`src/rtl/mod_reduce.sv`:
```
// mod_reduce: serial restoring reduction of a DIVIDEND_W-bit value modulo a
// MOD_W-bit modulus, one dividend bit per clock, MSB first.
module mod_reduce #(
    parameter int unsigned DIVIDEND_W = 64,
    parameter int unsigned MOD_W      = 32
) (
    input  logic                  clk,
    input  logic                  rst,
    input  logic                  start,
    input  logic [DIVIDEND_W-1:0] dividend,
    input  logic [MOD_W-1:0]      modulus,
    output logic [MOD_W-1:0]      remainder,
    output logic                  done,
    output logic                  busy,
    output logic                  err
);

    // Counter must reach DIVIDEND_W-1; partial remainder carries one guard bit.
    localparam int unsigned CNT_W = $clog2(DIVIDEND_W + 1);
    localparam int unsigned R_W   = MOD_W + 1;

    typedef enum logic {
        IDLE = 1'b0,
        CALC = 1'b1
    } state_e;

    state_e                state_q, state_d;
    logic [DIVIDEND_W-1:0] div_q, div_d;
    logic [MOD_W-1:0]      mod_q, mod_d;
    logic [R_W-1:0]        r_q, r_d;
    logic [CNT_W-1:0]      cnt_q, cnt_d;
    logic [MOD_W-1:0]      rem_q, rem_d;
    logic                  done_q, done_d;
    logic                  busy_q, busy_d;
    logic                  err_q, err_d;

    // One restoring step: shift in next dividend bit, subtract modulus if it fits.
    logic [R_W:0] shift_c;
    logic [R_W:0] step_c;

    always_comb begin
        shift_c = {r_q, div_q[DIVIDEND_W-1]};
        if (shift_c >= {2'b00, mod_q}) begin
            step_c = shift_c - {2'b00, mod_q};
        end else begin
            step_c = shift_c;
        end
    end

    // Next-state and output logic for the IDLE/CALC controller.
    always_comb begin
        state_d = state_q;
        div_d   = div_q;
        mod_d   = mod_q;
        r_d     = r_q;
        cnt_d   = cnt_q;
        rem_d   = rem_q;
        done_d  = 1'b0;
        busy_d  = busy_q;
        err_d   = err_q;

        unique case (state_q)
            IDLE: begin
                if (start) begin
                    div_d = dividend;
                    mod_d = modulus;
                    r_d   = '0;
                    cnt_d = '0;
                    err_d = 1'b0;
                    if (modulus == '0) begin
                        // Division by zero: report immediately without entering CALC.
                        done_d = 1'b1;
                        err_d  = 1'b1;
                        rem_d  = '0;
                    end else begin
                        busy_d  = 1'b1;
                        state_d = CALC;
                    end
                end
            end
            CALC: begin
                r_d   = R_W'(step_c);
                div_d = {div_q[DIVIDEND_W-2:0], 1'b0};
                cnt_d = cnt_q + CNT_W'(1);
                if (cnt_q == CNT_W'(DIVIDEND_W - 1)) begin
                    rem_d   = MOD_W'(step_c);
                    done_d  = 1'b1;
                    busy_d  = 1'b0;
                    state_d = IDLE;
                end
            end
            default: state_d = IDLE;
        endcase
    end

    // State register with synchronous active-low reset.
    always_ff @(posedge clk) begin
        if (!rst) begin
            state_q <= IDLE;
            div_q   <= '0;
            mod_q   <= '0;
            r_q     <= '0;
            cnt_q   <= '0;
            rem_q   <= '0;
            done_q  <= 1'b0;
            busy_q  <= 1'b0;
            err_q   <= 1'b0;
        end else begin
            state_q <= state_d;
            div_q   <= div_d;
            mod_q   <= mod_d;
            r_q     <= r_d;
            cnt_q   <= cnt_d;
            rem_q   <= rem_d;
            done_q  <= done_d;
            busy_q  <= busy_d;
            err_q   <= err_d;
        end
    end

    assign remainder = rem_q;
    assign done      = done_q;
    assign busy      = busy_q;
    assign err       = err_q;

endmodule

```
`config.mk`:
```
export PLATFORM = asap7
export DESIGN_NAME = mod_reduce
export DESIGN_NICKNAME = d
export VERILOG_FILES = /design/src/rtl/mod_reduce.sv
export SDC_FILE = /design/constraint.sdc
export NUM_CORES = 1
export LEC_CHECK = 0
export ABC_CLOCK_PERIOD_IN_PS = 770
export BUFFER_PORTS_ARGS = -buffer_cell BUFx4_ASAP7_75t_R
export CORE_AREA = 1.5 1.5 21.3 21.5
export CORNER = BC
export CTS_CLUSTER_DIAMETER = 5
export DETAILED_ROUTE_END_ITERATION = 6
export DIE_AREA = 0 0 22.8 23
export HOLD_SLACK_MARGIN = 15.0
export MAX_ROUTING_LAYER = M5
export RECOVER_POWER = 100
export SYNTH_ARGS = -nofsm -noshare
export SYNTH_HDL_FRONTEND = slang
export SYNTH_SLANG_ARGS = --single-unit
```
`constraint.sdc`:
```
# times in ps, capacitances in fF
create_clock -name clk -period 770 [get_ports clk]
set_clock_uncertainty 10 [all_clocks]
set_input_delay 154 -clock clk [delete_from_list [all_inputs] [get_ports clk]]
set_output_delay 154 -clock clk [all_outputs]
set_load 2 [all_outputs]
```
`asap7_excerpts/config.mk`:
```
# Excerpt of asap7/config.mk
# The design's config.mk overrides what is set with ?=.
export DONT_USE_CELLS          = *x1p*_ASAP7* *xp*_ASAP7*
export DONT_USE_CELLS          += SDF* ICG*
export MIN_ROUTING_LAYER       ?= M2
export MIN_CLK_ROUTING_LAYER   ?= M4
export MAX_ROUTING_LAYER       ?= M7
```
`asap7_excerpts/tech.lef`:
```
# Excerpt of asap7/lef/asap7_tech_1x_201209.lef
LAYER M2
  TYPE ROUTING ;
  DIRECTION HORIZONTAL ;
  WIDTH 0.018 ;
  PITCH 0.045 0.036 ;
END M2
LAYER M3
  TYPE ROUTING ;
  DIRECTION VERTICAL ;
  PITCH 0.036 ;
  WIDTH 0.018 ;
END M3
LAYER M4
  TYPE ROUTING ;
  DIRECTION HORIZONTAL ;
  PITCH 0.048 ;
  WIDTH 0.024 ;
END M4
LAYER M5
  TYPE ROUTING ;
  DIRECTION VERTICAL ;
  PITCH 0.048 ;
  WIDTH 0.024 ;
END M5
LAYER M6
  TYPE ROUTING ;
  DIRECTION HORIZONTAL ;
  PITCH 0.064 ;
  WIDTH 0.032 ;
END M6
LAYER M7
  TYPE ROUTING ;
  DIRECTION VERTICAL ;
  PITCH 0.064 ;
  WIDTH 0.032 ;
  TYPE ROUTING ;
  DIRECTION VERTICAL ;
END M7
# Excerpt of asap7/lef/asap7sc7p5t_28_R_1x_220121a.lef
SITE asap7sc7p5t
  CLASS CORE ;
  SIZE 0.054 BY 0.270 ;
END asap7sc7p5t
```
`asap7_excerpts/setRC.tcl`:
```
# Excerpt of asap7/setRC.tcl
# Resistance in kohm and capacitance in fF, per um of wire. Final timing uses extracted values instead.
set_layer_rc -layer M2 -resistance 4.62311E-02 -capacitance 1.84542E-01
set_layer_rc -layer M3 -resistance 3.63251E-02 -capacitance 1.53955E-01
set_layer_rc -layer M4 -resistance 2.03083E-02 -capacitance 1.89434E-01
set_layer_rc -layer M5 -resistance 1.93005E-02 -capacitance 1.71593E-01
set_layer_rc -layer M6 -resistance 1.18619E-02 -capacitance 1.76146E-01
set_layer_rc -layer M7 -resistance 1.25311E-02 -capacitance 1.47030E-01
set_wire_rc -signal -resistance 3.23151E-02 -capacitance 1.73323E-01
set_wire_rc -clock -resistance 5.13971E-02 -capacitance 1.44549E-01
```
`asap7_excerpts/cells.lib`:
```
/* An excerpt, not the whole library; the values are those that the flow read. Cells: for some kinds
   of gate, the type with the most instances after synthesis of the first run. It also covers part
   of the worst setup path after layout of the first run. Delay tables are given for some arcs of
   that path, cut to the rows and columns near its slews and loads. Where several tables fit an
   arc's edges, the slowest sets its delay; tables that set no delay on this path are left out.
   Further tables are examples, with their first few index points only. Units and nominal
   conditions, the same in each file, are given once. Other cells, attributes and tables are
   omitted. */
/* asap7/lib/NLDM/asap7sc7p5t_AO_RVT_FF_nldm_211120.lib.gz */
library (asap7sc7p5t_AO_RVT_FF_nldm_211120) {
  delay_model : table_lookup;
  capacitive_load_unit (1,ff);
  leakage_power_unit : "1pW";
  time_unit : "1ps";
  voltage_unit : "1V";
  nom_temperature : 0;
  nom_voltage : 0.77;
  operating_conditions (PVT_0P77V_0C) {
    process : 1;
    temperature : 0;
    voltage : 0.77;
  }
  lu_table_template (delay_template_7x7_x1) {
    variable_1 : input_net_transition;
    variable_2 : total_output_net_capacitance;
  }
  cell (AO32x1_ASAP7_75t_R) {
    area : 0.11664;
    pin (Y) {
      direction : output;
      function : "(A1 * A2 * A3) + (B1 * B2)";
      timing () {
        related_pin : "B1";
        timing_sense : positive_unate;
        timing_type : combinational;
        when : "(A1 * A2 * !A3 * B2)";
        cell_fall (delay_template_7x7_x1) {
          index_1 ("20, 40");
          index_2 ("0.72, 1.44, 2.88");
          values ( \
            "24.8288, 27.2882, 31.3918", \
            "30.4874, 32.9445, 36.994" \
          );
        }
      }
    }
    pin (A1) {
      direction : input;
      capacitance : 0.555933;
    }
    pin (A2) {
      direction : input;
      capacitance : 0.469737;
    }
    pin (A3) {
      direction : input;
      capacitance : 0.517448;
    }
    pin (B1) {
      direction : input;
      capacitance : 0.485909;
    }
    pin (B2) {
      direction : input;
      capacitance : 0.443089;
    }
  }
}
/* asap7/lib/NLDM/asap7sc7p5t_INVBUF_RVT_FF_nldm_220122.lib.gz */
library (asap7sc7p5t_INVBUF_RVT_FF_nldm_211120) {
  lu_table_template (delay_template_7x7_x1) {
    variable_1 : input_net_transition;
    variable_2 : total_output_net_capacitance;
  }
  cell (INVx1_ASAP7_75t_R) {
    area : 0.04374;
    pin (Y) {
      direction : output;
      function : "!A";
      timing () {
        related_pin : "A";
        timing_sense : negative_unate;
        timing_type : combinational;
        cell_fall (delay_template_7x7_x1) {
          index_1 ("80, 160, 320");
          index_2 ("11.52, 23.04, 46.08");
          values ( \
            "53.035, 80.1167, 133.667", \
            "69.4384, 104.651, 159.314", \
            "90.5531, 137.12, 207.424" \
          );
        }
      }
    }
    pin (A) {
      direction : input;
      capacitance : 0.683716;
    }
  }
}
/* asap7/lib/NLDM/asap7sc7p5t_OA_RVT_FF_nldm_211120.lib.gz */
library (asap7sc7p5t_OA_RVT_FF_nldm_211120) {
  cell (OA211x2_ASAP7_75t_R) {
    area : 0.11664;
    leakage_power () {
      value : 109.87;
    }
    pin (Y) {
      direction : output;
      function : "(A1 * B * C) + (A2 * B * C)";
    }
    pin (A1) {
      direction : input;
      capacitance : 0.541166;
    }
    pin (A2) {
      direction : input;
      capacitance : 0.570419;
    }
    pin (B) {
      direction : input;
      capacitance : 0.437017;
    }
    pin (C) {
      direction : input;
      capacitance : 0.447261;
    }
  }
}
/* asap7/lib/NLDM/asap7sc7p5t_SIMPLE_RVT_FF_nldm_211120.lib.gz */
library (asap7sc7p5t_SIMPLE_RVT_FF_nldm_250407) {
  lu_table_template (delay_template_7x7) {
    variable_1 : input_net_transition;
    variable_2 : total_output_net_capacitance;
  }
  cell (AND2x2_ASAP7_75t_R) {
    area : 0.08748;
    pin (Y) {
      direction : output;
      function : "(A * B)";
      timing () {
        related_pin : "A";
        timing_sense : positive_unate;
        timing_type : combinational;
        cell_fall (delay_template_7x7) {
          index_1 ("80, 160, 320");
          index_2 ("2.88, 5.76, 11.52, 23.04, 46.08");
          values ( \
            "35.0937, 39.1746, 46.3279, 59.9448, 86.7175", \
            "46.1448, 50.5439, 57.8752, 71.442, 98.2539", \
            "62.6412, 67.507, 75.2738, 89.032, 115.719" \
          );
        }
      }
    }
    pin (A) {
      direction : input;
      capacitance : 0.565527;
    }
    pin (B) {
      direction : input;
      capacitance : 0.577011;
    }
  }
  cell (NAND2x1_ASAP7_75t_R) {
    area : 0.08748;
    cell_leakage_power : 73.0228;
    leakage_power () {
      value : 73.0228;
    }
    pin (Y) {
      direction : output;
      function : "(!A) + (!B)";
    }
    pin (A) {
      direction : input;
      capacitance : 1.07898;
    }
    pin (B) {
      direction : input;
      capacitance : 1.08055;
    }
  }
}
/* asap7/lib/NLDM/asap7sc7p5t_SEQ_RVT_FF_nldm_220123.lib */
library (asap7sc7p5t_SEQ_RVT_FF_nldm_220123) {
  lu_table_template (delay_template_7x7) {
    variable_1 : input_net_transition;
    variable_2 : total_output_net_capacitance;
  }
  power_lut_template (passive_power_template_7x1) {
    variable_1 : input_transition_time;
  }
  cell (DFFHQNx1_ASAP7_75t_R) {
    area : 0.2916;
    leakage_power () {
      value : 150.698;
    }
    pin (QN) {
      direction : output;
      function : "IQN";
      timing () {
        related_pin : "CLK";
        timing_sense : non_unate;
        timing_type : rising_edge;
        cell_rise (delay_template_7x7) {
          index_1 ("10, 20");
          index_2 ("11.52, 23.04, 46.08");
          values ( \
            "69.1807, 99.5755, 159.863", \
            "71.7458, 102.15, 162.447" \
          );
        }
      }
    }
    pin (CLK) {
      direction : input;
      capacitance : 0.52201;
      internal_power () {
        when : "(!D * !QN)";
        fall_power (passive_power_template_7x1) {
          index_1 ("5, 10");
          values ( \
            "0.729938, 0.724046" \
          );
        }
      }
    }
    pin (D) {
      direction : input;
      capacitance : 0.62135;
    }
    ff (IQN,IQNN) {
      clocked_on : "CLK";
      next_state : "!D";
    }
  }
}
```
# == Use of the excerpt's cells after synthesis of the first run ==
# synth_cells_by_type
cell_type,n,total_area_um2
DFFHQNx1,172,50.155
OA211x2,119,13.880
NAND2x1,115,10.060
INVx1,91,3.980
AND2x2,80,6.998
AO32x1,40,4.666
other types (40),543,64.896
all cells,1160,154.635

# == Slew, load and delay along the final worst setup path of the first run ==
# Extracted parasitics: loads include the wires, and delays are computed at the effective capacitance, not at the whole load.
# layout_launch
path_kind,flip-flop to flip-flop
launch_clk_at_ps,64.6
# layout_arcs
cell_type,arc,edge_in_out,wire_delay_in_ps,in_slew_ps,output_load_fF,arc_delay_ps,t_out_ps
DFFHQNx1,CLK -> QN,rise -> rise,0.0,13.6,61.04,190.2,254.8
INVx1,A -> Y,rise -> fall,11.2,392.0,28.30,161.0,427.1
AND2x2,A -> Y,fall -> fall,2.0,242.8,25.58,78.7,507.8
AND2x2,A -> Y,fall -> fall,10.6,81.8,9.53,43.4,561.7
AO32x1,B1 -> Y,fall -> fall,2.1,30.8,0.84,28.3,592.1
# layout_path_end
arrival_ps,592.2
required_ps,821.8
path_slack_ps,229.6

==> impl_metrics.yaml, run 1 <==
status:
  status: "complete, but fails checks"
  violations: "max-capacitance violations, max-slew violations"
hold_path:
  whs_path_depth: 1
  min_to: "div_q[38]$_SDFFE_PN0P_"
  min_from: "div_q[37]$_SDFFE_PN0P_"
  hp-class: "register to register"
die:
  die_h_um: 23
  initial_core_util_pct: 39.7
  coreArea_um2: 390
  ios: 134
  die_w_um: 22.8
  dieArea_um2: 524
  std_cell_rows: 73
layout:
  fillCellCount: 1910
  nNetsFinal: 1325
  drive_above_1_share_pct: 41.9
  multiInputGateArea_um2: 93.6
  area.growth.synth_to_final_pct: 10.9
  fin_util_pct: 44.0
  regArea_um2: 50.2
  diodes: 0
synthesis:
  ys_warn_count: 1
  yosys.area_share.simple_pct: 21.4
  yosysSeqAreaShare_pct: 32.4
  synthAdderAreaFrac_pct: 1.74
  syn-num-nets: 1260
  yosys.area_share.xor_xnor_pct: 7.61
  synth_comb_area_leader: "compound AO/OA/AOI/OAI gates"
  syn-cell-area_um2: 155
  avgSynthCellArea_um2: 0.133
  synth.distinct_cells: 46
  syn-instance-count: 1160
  synth.top_cells.by_area: "DFFHQNx1, OA211x2, AOI211x1"
  synth_compound_area_share_pct: 29.7
  synth_top_area_cell: "DFFHQNx1"
  yosys_register_bits: 172
  synth_top_cell_area_share_pct: 32.4
  ys.flop_type: "DFFHQNx1"
  synthArstFlopShare_pct: 0
timing:
  tightest_slew_ps: 397
  slew_headroom_pct: -24.0
  max_clock_freq_ghz: 1.85
  hold_violations: 0
  whs_ps: 26.9
  period_share_pct: 70.2
  tns_ps: 0
  setup_viol: 0
  period_minus_slack_ps: 540
  slew_viol_final: 89
  rsz0062_at_grt: "no"
global_routing:
  grt_pass1_vias: 10075
  grt_max_degree: 107
  grt.overflow.total: 0
  grt.total_usage_pct: 10.2
  grt_pass1_wl_um: 5360
placement:
  dp_hpwl_um: 2510
  port-buffer-count: 133
  place.gp.congestion: 0.611
detailed_routing:
  wl_per_cell_um: 2.51
  antenna_left: 0
  wl_m2_um: 1480
  drt_iter0_markers: 286
  vias_per_cell: 7.94
  drc_errors: 0
  wirelength_um: 3480
  dr_wl_m4_um: 205
  vias: 10983
  route.m3.wl_um: 1660
  drt-pass1-iter-count: 4
clock_network:
  clock_latency_ps: 66
  cts_resized: 0
  cts_sinks: 172
  clk_pin_slew_ps: 16
  cts_setup_buffers: 0
  tritoncts: "built"
  postCtsHoldBufs: 0
  cts_root_buf: "BUFx4"
  cts_made_buffers: 17
  clockBufferDepth: 2
  htreeDepth: 4
flow_run:
  maxCapViolations: 1
critical_path:
  start_kind: "register"
  worstSetupEndpointType: "register"
  worstPathMaxFanout: 88
  reg2reg_from: "state_q$_SDFF_PN0_"
  r2r_slack_ps: 230
  path_class: "register to register"
  crit_required_ps: 822
  arrival_ps: 592
  worstReg2RegEnd: "remainder[2]$_SDFFE_PN0P_"
  reg2reg_depth: 4
power:
  p_leak_nw: 113
  power_mw: 1.04
  power_density_nw_per_um2: 6060
  max-vdd-ir-drop_v: 0.00200
-- worst max path at each step --
stage | slack (ps) | startpoint | cells after the start | to
6_report | 230 | state_q$_SDFF_PN0_ | 4 | remainder[2]$_SDFFE_PN0P_
5_1_grt | 200 | state_q$_SDFF_PN0_ | 4 | remainder[10]$_SDFFE_PN0P_
4_1_cts | 352 | mod_q[0]$_SDFFE_PN0P_ | 12 | r_q[21]$_SDFFE_PN0P_
3_5_place_dp | 317 | start | 7 | remainder[29]$_SDFFE_PN0P_
3_3_place_gp | 304 | start | 7 | remainder[27]$_SDFFE_PN0P_
2_1_floorplan | 399 | modulus[21] | 8 | remainder[24]$_SDFFE_PN0P_
-- worst max-delay path, cell delays in order (launching register included) --
cell	delay, ps
DFFHQNx1	190
INVx1	161
AND2x2	79
AND2x2	43
AO32x1	28
-- sequential cells by signal (all words and copies together), names as in the netlist --
register,cells
err,1
remainder,32
done,1
div_q,64
mod_q,32
cnt_q,7
r_q,33
busy,1
state_q,1
-- through the flow --
| stage | setup WS (ps) | cells | area (µm²) |
|---|---|---|---|
| after floorplan | 399 | 1160 | 155 |
| after global placement | 304 | 1352 | 166 |
| after detailed placement | 317 | 1352 | 166 |
| after CTS | 352 | 1384 | 172 |
| after global routing | 200 | 1384 | 171 |
| final | 230 | 1384 | 171 |
-- Yosys cell counts, types with 32 or more instances --
cell type / n
INVx1: 91
BUFx2: 83
DFFHQNx1: 172
NAND2x1: 115
AND2x2: 80
AND3x1: 48
OR3x1: 32
AOI211x1: 70
AO32x1: 40
XNOR2x2: 62
OA211x2: 119
AO21x1: 39
-- cell usage in the layout, fill, tap and decap left out, types with 21 or more instances in the layout --
cell type  Yosys  routed
AND2x2        80      80
AND3x1        48      48
AO21x1        39      39
AO32x1        40      40
AOI211x1      70      70
BUFx4          0     133
DFFHQNx1     172     172
INVx1         91      90
NAND2x1      115     114
OA211x2      119     119
OA21x2        21      21
OR3x1         32      32
XNOR2x2       62      62
-- routing by layer --
layer  vias up  global-route usage [%]  share of wire, %
M5           0                    2.31               3.7
M2        6098                    18.6                43
M6           0                       -                 0
M7           -                       -                 0
M4         101                    2.09               5.9
M3         469                    15.3                48
M1        4315                       -                 -
-- cells by family (layout without fill, tap and decap cells) --
family                     after synthesis  count (layout)
AOI/OAI and AO/OA                      352             352
DFF                                    172             172
adders and majority gates               20              20
and+or+nand+nor                        361             361
buffers and inverters                  182             260
xor gates and xnor gates                73              73
-- power breakdown --
| part | switching (mW) | internal [mW] | leakage [nW] |
|---|---|---|---|
| clock network | 0.149 | 0.156 | 4.76 |
| logic | 0.153 | 0.185 | 80.4 |
| registers | 0.0292 | 0.367 | 28.0 |
| total | 0.332 | 0.708 | 113 |
-- area by class of cell --
type                    instances  area share, %
clock buffers                  20           2.30
multi-input cells             806           54.6
flip-flops and latches        172           29.2
well taps                     146           2.48
inverters                      91           2.33
repair buffers                137           8.09
clock inverters                12          0.978
Power figures use the tool's default switching activity.
==> run 2, diff against run 1 <==
ABC_AREA = 1   (was unset)
ABC_CLOCK_PERIOD_IN_PS = 450   (was 770)
CORE_AREA = 1.5 1.5 21.5 21.7   (was 1.5 1.5 21.3 21.5)
DIE_AREA = 0 0 23 23.2   (was 0 0 22.8 23)
clock period = 450 ps   (was 770 ps; I/O delays follow)
==> run 2 against run 1 <==
The run now ends clean. Die area increased by 1.8%. Synthesized cell count up 12%. Utilization grew 0.69 points. Count of clock-buffer cells in the layout shrank 1.
==> impl_metrics.yaml, run 2 <==
timing:
  setup_viol: 0
  tns_ps: 0
  slew_headroom_pct: 37.5
  slew_viol_final: 0
  max_clock_freq_ghz: 2.60
  hold_violations: 0
  setup_ws_ps: 65.8
  tightest_slew_ps: 200
  period_share_pct: 85.4
  period_minus_slack_ps: 384
  rsz0062_at_grt: "no"
die:
  std_cell_rows: 74
  die_w_um: 23
  dieArea_um2: 534
  initial_core_util_pct: 39.6
  ios: 134
  coreArea_um2: 399
  die_h_um: 23.2
global_routing:
  grt_max_degree: 74
  grt.total_usage_pct: 9.95
  grt_pass1_wl_um: 5250
  grt_pass1_vias: 10039
  grt.overflow.total: 0
layout:
  largest_reg_flops: 64
  multiInputGateArea_um2: 94.2
  nNetsFinal: 1493
  diodes: 0
  layout_commonest_cell: "INVx1"
  drive_above_1_share_pct: 28.9
  layout_common_cells: "INVx1, DFFHQNx1, AOI21x1"
  area.growth.synth_to_final_pct: 12.8
  fillCellCount: 2116
  regArea_um2: 50.2
  top_regs: "div_q: 64 flops, r_q: 33 flops"
  regMostFlops: "div_q"
detailed_routing:
  antenna_left: 0
  drt-pass1-iter-count: 4
  wl_m2_um: 1510
  wirelength_um: 3350
  drt_iter0_markers: 214
  dr_wl_m4_um: 269
  vias: 10767
  drc_errors: 0
  vias_per_cell: 6.93
  route.m3.wl_um: 1450
  wl_per_cell_um: 2.15
placement:
  dp_hpwl_um: 2520
  port-buffer-count: 133
  dp_worst_setup_slack_ps: 91.8
  place.gp.congestion: 0.612
power:
  power_mw: 4.10
  netSwitchingFraction_pct: 50.1
  intPower_mw: 2.04
  p_seq_share_pct: 19.7
  power_density_nw_per_um2: 22900
  p_leak_nw: 114
  pwr-share-clk_pct: 14.0
  max-vdd-ir-drop_v: 0.00899
  power_frac_comb_pct: 66.4
  power_switching_mw: 2.05
clock_network:
  clk_pin_slew_ps: 15
  htreeDepth: 4
  tritoncts: "built"
  cts_sinks: 172
  cts_resized: 0
  cts_made_buffers: 17
  clock_latency_ps: 75
  cts_setup_buffers: 0
  postCtsHoldBufs: 0
  clockBufferDepth: 2
  cts_root_buf: "BUFx4"
critical_path:
  worstPathMaxFanout: 27
  crit_required_ps: 491
  cpPeakStageDelay_ps: 63
  arrival_ps: 425
  crit_family: "simple AND/OR/NAND/NOR gates"
  path_class: "register to register"
  crit_slowest_cell: "BUFx2"
  start_kind: "register"
  cp_num_buf_inv: 2
  crit_chain: "NAND2x1, INVx1, FAx1, NAND3x1, AOI21x1, OAI21x1, NAND2x1, AOI21x1, BUFx2, NAND2x1, NAND3x1, AOI21x1"
  worstSetupEndpointType: "register"
status:
  status: "complete, no violations"
hold_path:
  hp-class: "primary input to register"
synthesis:
  syn-cell-area_um2: 158
  avgSynthCellArea_um2: 0.122
  ys.flop_type: "DFFHQNx1"
  yosysSeqAreaShare_pct: 31.7
  ys_warn_count: 1
  yosysMostFrequentCell: "INVx1"
  synth.top_cells.by_area: "DFFHQNx1, AOI21x1, NAND2x1"
  yosys_register_bits: 172
  synth_common_cells: "INVx1, DFFHQNx1, AOI21x1, NAND2x1, NOR2x1"
  synthArstFlopShare_pct: 0
  syn-instance-count: 1299
  synth_top_area_cell: "DFFHQNx1"
  synth_top_cell_area_share_pct: 31.7
  syn-num-nets: 1399
  synth.distinct_cells: 32
flow_run:
  maxCapViolations: 0
==> run 2: cell count changes after synthesis, moves of 24 or more <==
| cell | delta |
|---|---|
| AOI21x1 | +157 |
| INVx1 | +96 |
| NOR2x1 | +94 |
| OA211x2 | -90 |
| AOI211x1 | -70 |
| OAI21x1 | +70 |
| AND3x1 | -45 |
| AO32x1 | -40 |
| NAND2x1 | +40 |
| XNOR2x2 | -37 |
| XOR2x2 | +35 |
| AO221x1 | +31 |
| OR3x1 | -31 |
| BUFx2 | -24 |
==> run 2: through the flow <==
| stage | hold slack, ps | std cells | utilization [%] | instance area (µm²) |
|---|---|---|---|---|
| 5_1_grt | 23.2 | 1554 | 44.7 | 178 |
| 4_1_cts | 26.4 | 1554 | 44.8 | 179 |
| 3_5_place_dp | 35.3 | 1522 | 43.0 | 172 |
| 2_1_floorplan | 33.4 | 1299 | - | 158 |
| 6_report | 29.0 | 1554 | 44.7 | 178 |
| 3_3_place_gp | 35.3 | 1522 | 43.0 | 172 |
==> run 2: metal layers <==
metal / global-route usage [%] / vias to the layer above / part of all wire, %
M1: - / 4429 / -
M2: 19.0 / 5827 / 45
M3: 13.5 / 420 / 43
M4: 2.97 / 91 / 8.0
M5: 2.10 / 0 / 3.4
M6: - / 0 / 0
M7: - / - / 0
==> run 2: path summary, 6_finish.rpt <==
kind | slack (ps) | start | depth (start not counted) | end
max | 66 | div_q[63]$_SDFFE_PN0P_ | 12 | r_q[0]$_SDFFE_PN0P_
min | 29 | modulus[30] | 2 | mod_q[30]$_SDFFE_PN0P_
max reg2reg | 66 | div_q[63]$_SDFFE_PN0P_ | 12 | r_q[0]$_SDFFE_PN0P_
min reg2reg | 35 | remainder[26]$_SDFFE_PN0P_ | 2 | remainder[26]$_SDFFE_PN0P_
==> run 2: layout make-up <==
cell class              instances  area share [%]
clock buffers                  19            2.38
clock inverters                13            1.46
inverters                     188            4.62
multi-input cells             868            52.8
flip-flops and latches        172            28.1
well taps                     148            2.42
repair buffers                146            8.23
==> run 2: power groups by stage <==
| stage | clock, mW | combinational (mW) | sequential (mW) |
|---|---|---|---|
| after floorplan | 0 | 2.55 | 0.810 |
| after global placement | 0 | 2.73 | 0.826 |
| after detailed placement | 0 | 2.73 | 0.826 |
| after CTS | 0.582 | 2.74 | 0.807 |
| after global routing | 0.601 | 2.73 | 0.803 |
| final | 0.571 | 2.72 | 0.806 |
==> run 2: cells by family after synthesis <==
group / after synthesis / synth area share (%)
flops: 172 / 31.7
buf+inv: 259 / 8.80
fa+ha+maj: 1 / 0.129
xor+xnor: 67 / 6.79
simple gates: 381 / 21.8
compound gates: 419 / 30.8
==> run 3, diff against run 2 <==
BUFFER_PORTS_ARGS = unset   (was -buffer_cell BUFx4_ASAP7_75t_R)
DONT_BUFFER_PORTS = 1   (was unset)
==> run 3 against run 2 <==
Count of clock-buffer cells in the layout stayed put. Power is 2.6% lower. Global-route usage hardly changed. Wire length is 0.12% higher. Utilization is 3.2 points lower. Clock power is 9.1% lower. Die area stayed put. Largest cell class unchanged. Largest power group unchanged.
==> impl_metrics.yaml, run 3 (synthesized netlist as in run 2, its figures left out) <==
critical_path:
  crit_path_end: "remainder[14]$_SDFFE_PN0P_"
  arrival_ps: 430
  r2r_slack_ps: 63
  path_class: "register to register"
  start_kind: "register"
  crit_required_ps: 492
  reg2reg_from: "state_q$_SDFF_PN0_"
  reg2reg_depth: 8
  worstPathMaxFanout: 71
  worstReg2RegEnd: "remainder[14]$_SDFFE_PN0P_"
  worstSetupEndpointType: "register"
  worstSetupStartpoint: "state_q$_SDFF_PN0_"
layout:
  largest_reg_flops: 64
  nNetsFinal: 1383
  drive_above_1_share_pct: 22.7
  layout.cells.non_filler: 1443
  regMostFlops: "div_q"
  fin_util_pct: 41.5
  layout_commonest_cell: "INVx1"
  diodes: 0
  layout_common_cells: "INVx1, DFFHQNx1, AOI21x1"
  top_regs: "div_q: 64 flops, r_q: 33 flops"
  area.growth.synth_to_final_pct: 4.75
detailed_routing:
  drc_errors: 0
  dr_wl_m4_um: 293
  wirelength_um: 3350
  vias: 10304
  antenna_left: 0
  vias_per_cell: 7.14
  drt_iter0_markers: 253
  wl_per_cell_um: 2.32
  wl_m2_um: 1510
  route.m3.wl_um: 1380
  drt-pass1-iter-count: 4
timing:
  slew_headroom_pct: 24.4
  tightest_slew_ps: 242
  period_minus_slack_ps: 387
  tns_ps: 0
  rsz0062_at_grt: "no"
  max_clock_freq_ghz: 2.58
  period_share_pct: 86.0
  setup_viol: 0
  hold_violations: 0
  slew_viol_final: 0
power:
  power_mw: 3.99
  p_seq_share_pct: 20.2
  pwr-share-clk_pct: 13.0
  max-vdd-ir-drop_v: 0.0131
  netSwitchingFraction_pct: 50.2
  p_leak_nw: 103
  power_switching_mw: 2.00
  power_frac_comb_pct: 66.8
  intPower_mw: 1.99
  power_density_nw_per_um2: 24100
status:
  status: "complete, no violations"
global_routing:
  grt.overflow.total: 0
  grt_max_degree: 105
  grt_pass1_wl_um: 5130
  grt_pass1_vias: 9571
  grt.total_usage_pct: 9.96
die:
  dieArea_um2: 534
  std_cell_rows: 74
  initial_core_util_pct: 39.6
  ios: 134
  die_w_um: 23
  die_h_um: 23.2
  coreArea_um2: 399
clock_network:
  cts_sinks: 172
  tritoncts: "built"
  clockBufferDepth: 2
  cts_made_buffers: 17
  htreeDepth: 4
  clock_latency_ps: 68
  clk_pin_slew_ps: 14
  cts_root_buf: "BUFx4"
placement:
  place.gp.congestion: 0.613
  port-buffer-count: 0
  dp_cells: 1386
  dp_hpwl_um: 2480
hold_path:
  hp-class: "primary input to register"
  min_from: "modulus[13]"
flow_run:
  maxCapViolations: 0
## run 3: cell types whose count changed in the layout (fill, tap and decap cells not counted), sizes merged
| cell | before | now |
|---|---|---|
| CKINVDC | 5 | 4 |
| BUF | 165 | 55 |
## run 3: repair_timing
item | 4_1_cts | 5_1_grt
setup buffers | 0 | 0
endpoints found under the hold margin | 9 | 17
hold buffers | 9 | 17
gates resized for setup | 0 | 0
## run 3: power by group through the flow
stage          registers (mW)  logic [mW]  clock network, mW
2_1_floorplan           0.810        2.55                  0
3_3_place_gp            0.826        2.67                  0
3_5_place_dp            0.826        2.68                  0
4_1_cts                 0.808        2.69              0.529
5_1_grt                 0.813        2.82              0.549
6_report                0.806        2.66              0.519
## run 3: worst max-delay path: stages, from the launching register on
cell	delay, ps
DFFHQNx2	44
BUFx6f	34
AND2x2	35
INVx1	61
OR3x1	29
AND2x2	49
INVx1	13
BUFx3	44
AOI21x1	16
## run 3: final cells by class
type / count / area, µm²
inverter: 188 / 8.25
fill: 1972 / 233
sequential: 172 / 50.2
tap: 148 / 4.32
clock buffer: 19 / 3.88
timing repair buffer: 36 / 2.87
multi-input combinational: 868 / 94.1
clock inverter: 12 / 2.11
## run 3: how the worst min path moves through the flow
stage | endpoint | slack [ps] | depth (start not counted)
floorplan | mod_q[29]$_SDFFE_PN0P_ | 33 | 1
global route | mod_q[9]$_SDFFE_PN0P_ | 15 | 1
CTS | mod_q[22]$_SDFFE_PN0P_ | 16 | 1
detailed placement | remainder[21]$_SDFFE_PN0P_ | 35 | 2
global placement | remainder[20]$_SDFFE_PN0P_ | 35 | 2
finish | mod_q[13]$_SDFFE_PN0P_ | 23 | 1
## run 3: layer usage
metal  share of wire [%]  GRT usage (%)
M2                    45           18.7
M3                    41           12.7
M4                   8.7           3.79
M5                   4.8           2.76
M6                     0              -
M7                     0              -
## run 3: per-stage QoR
step,cell area (µm²),setup slack [ps],hold WS [ps]
final,166,62.9,22.6
after global routing,166,43.2,15.2
after CTS,165,86.5,15.5
after detailed placement,158,89.3,35.2
after global placement,158,90.8,35.3
after floorplan,158,160,33.4
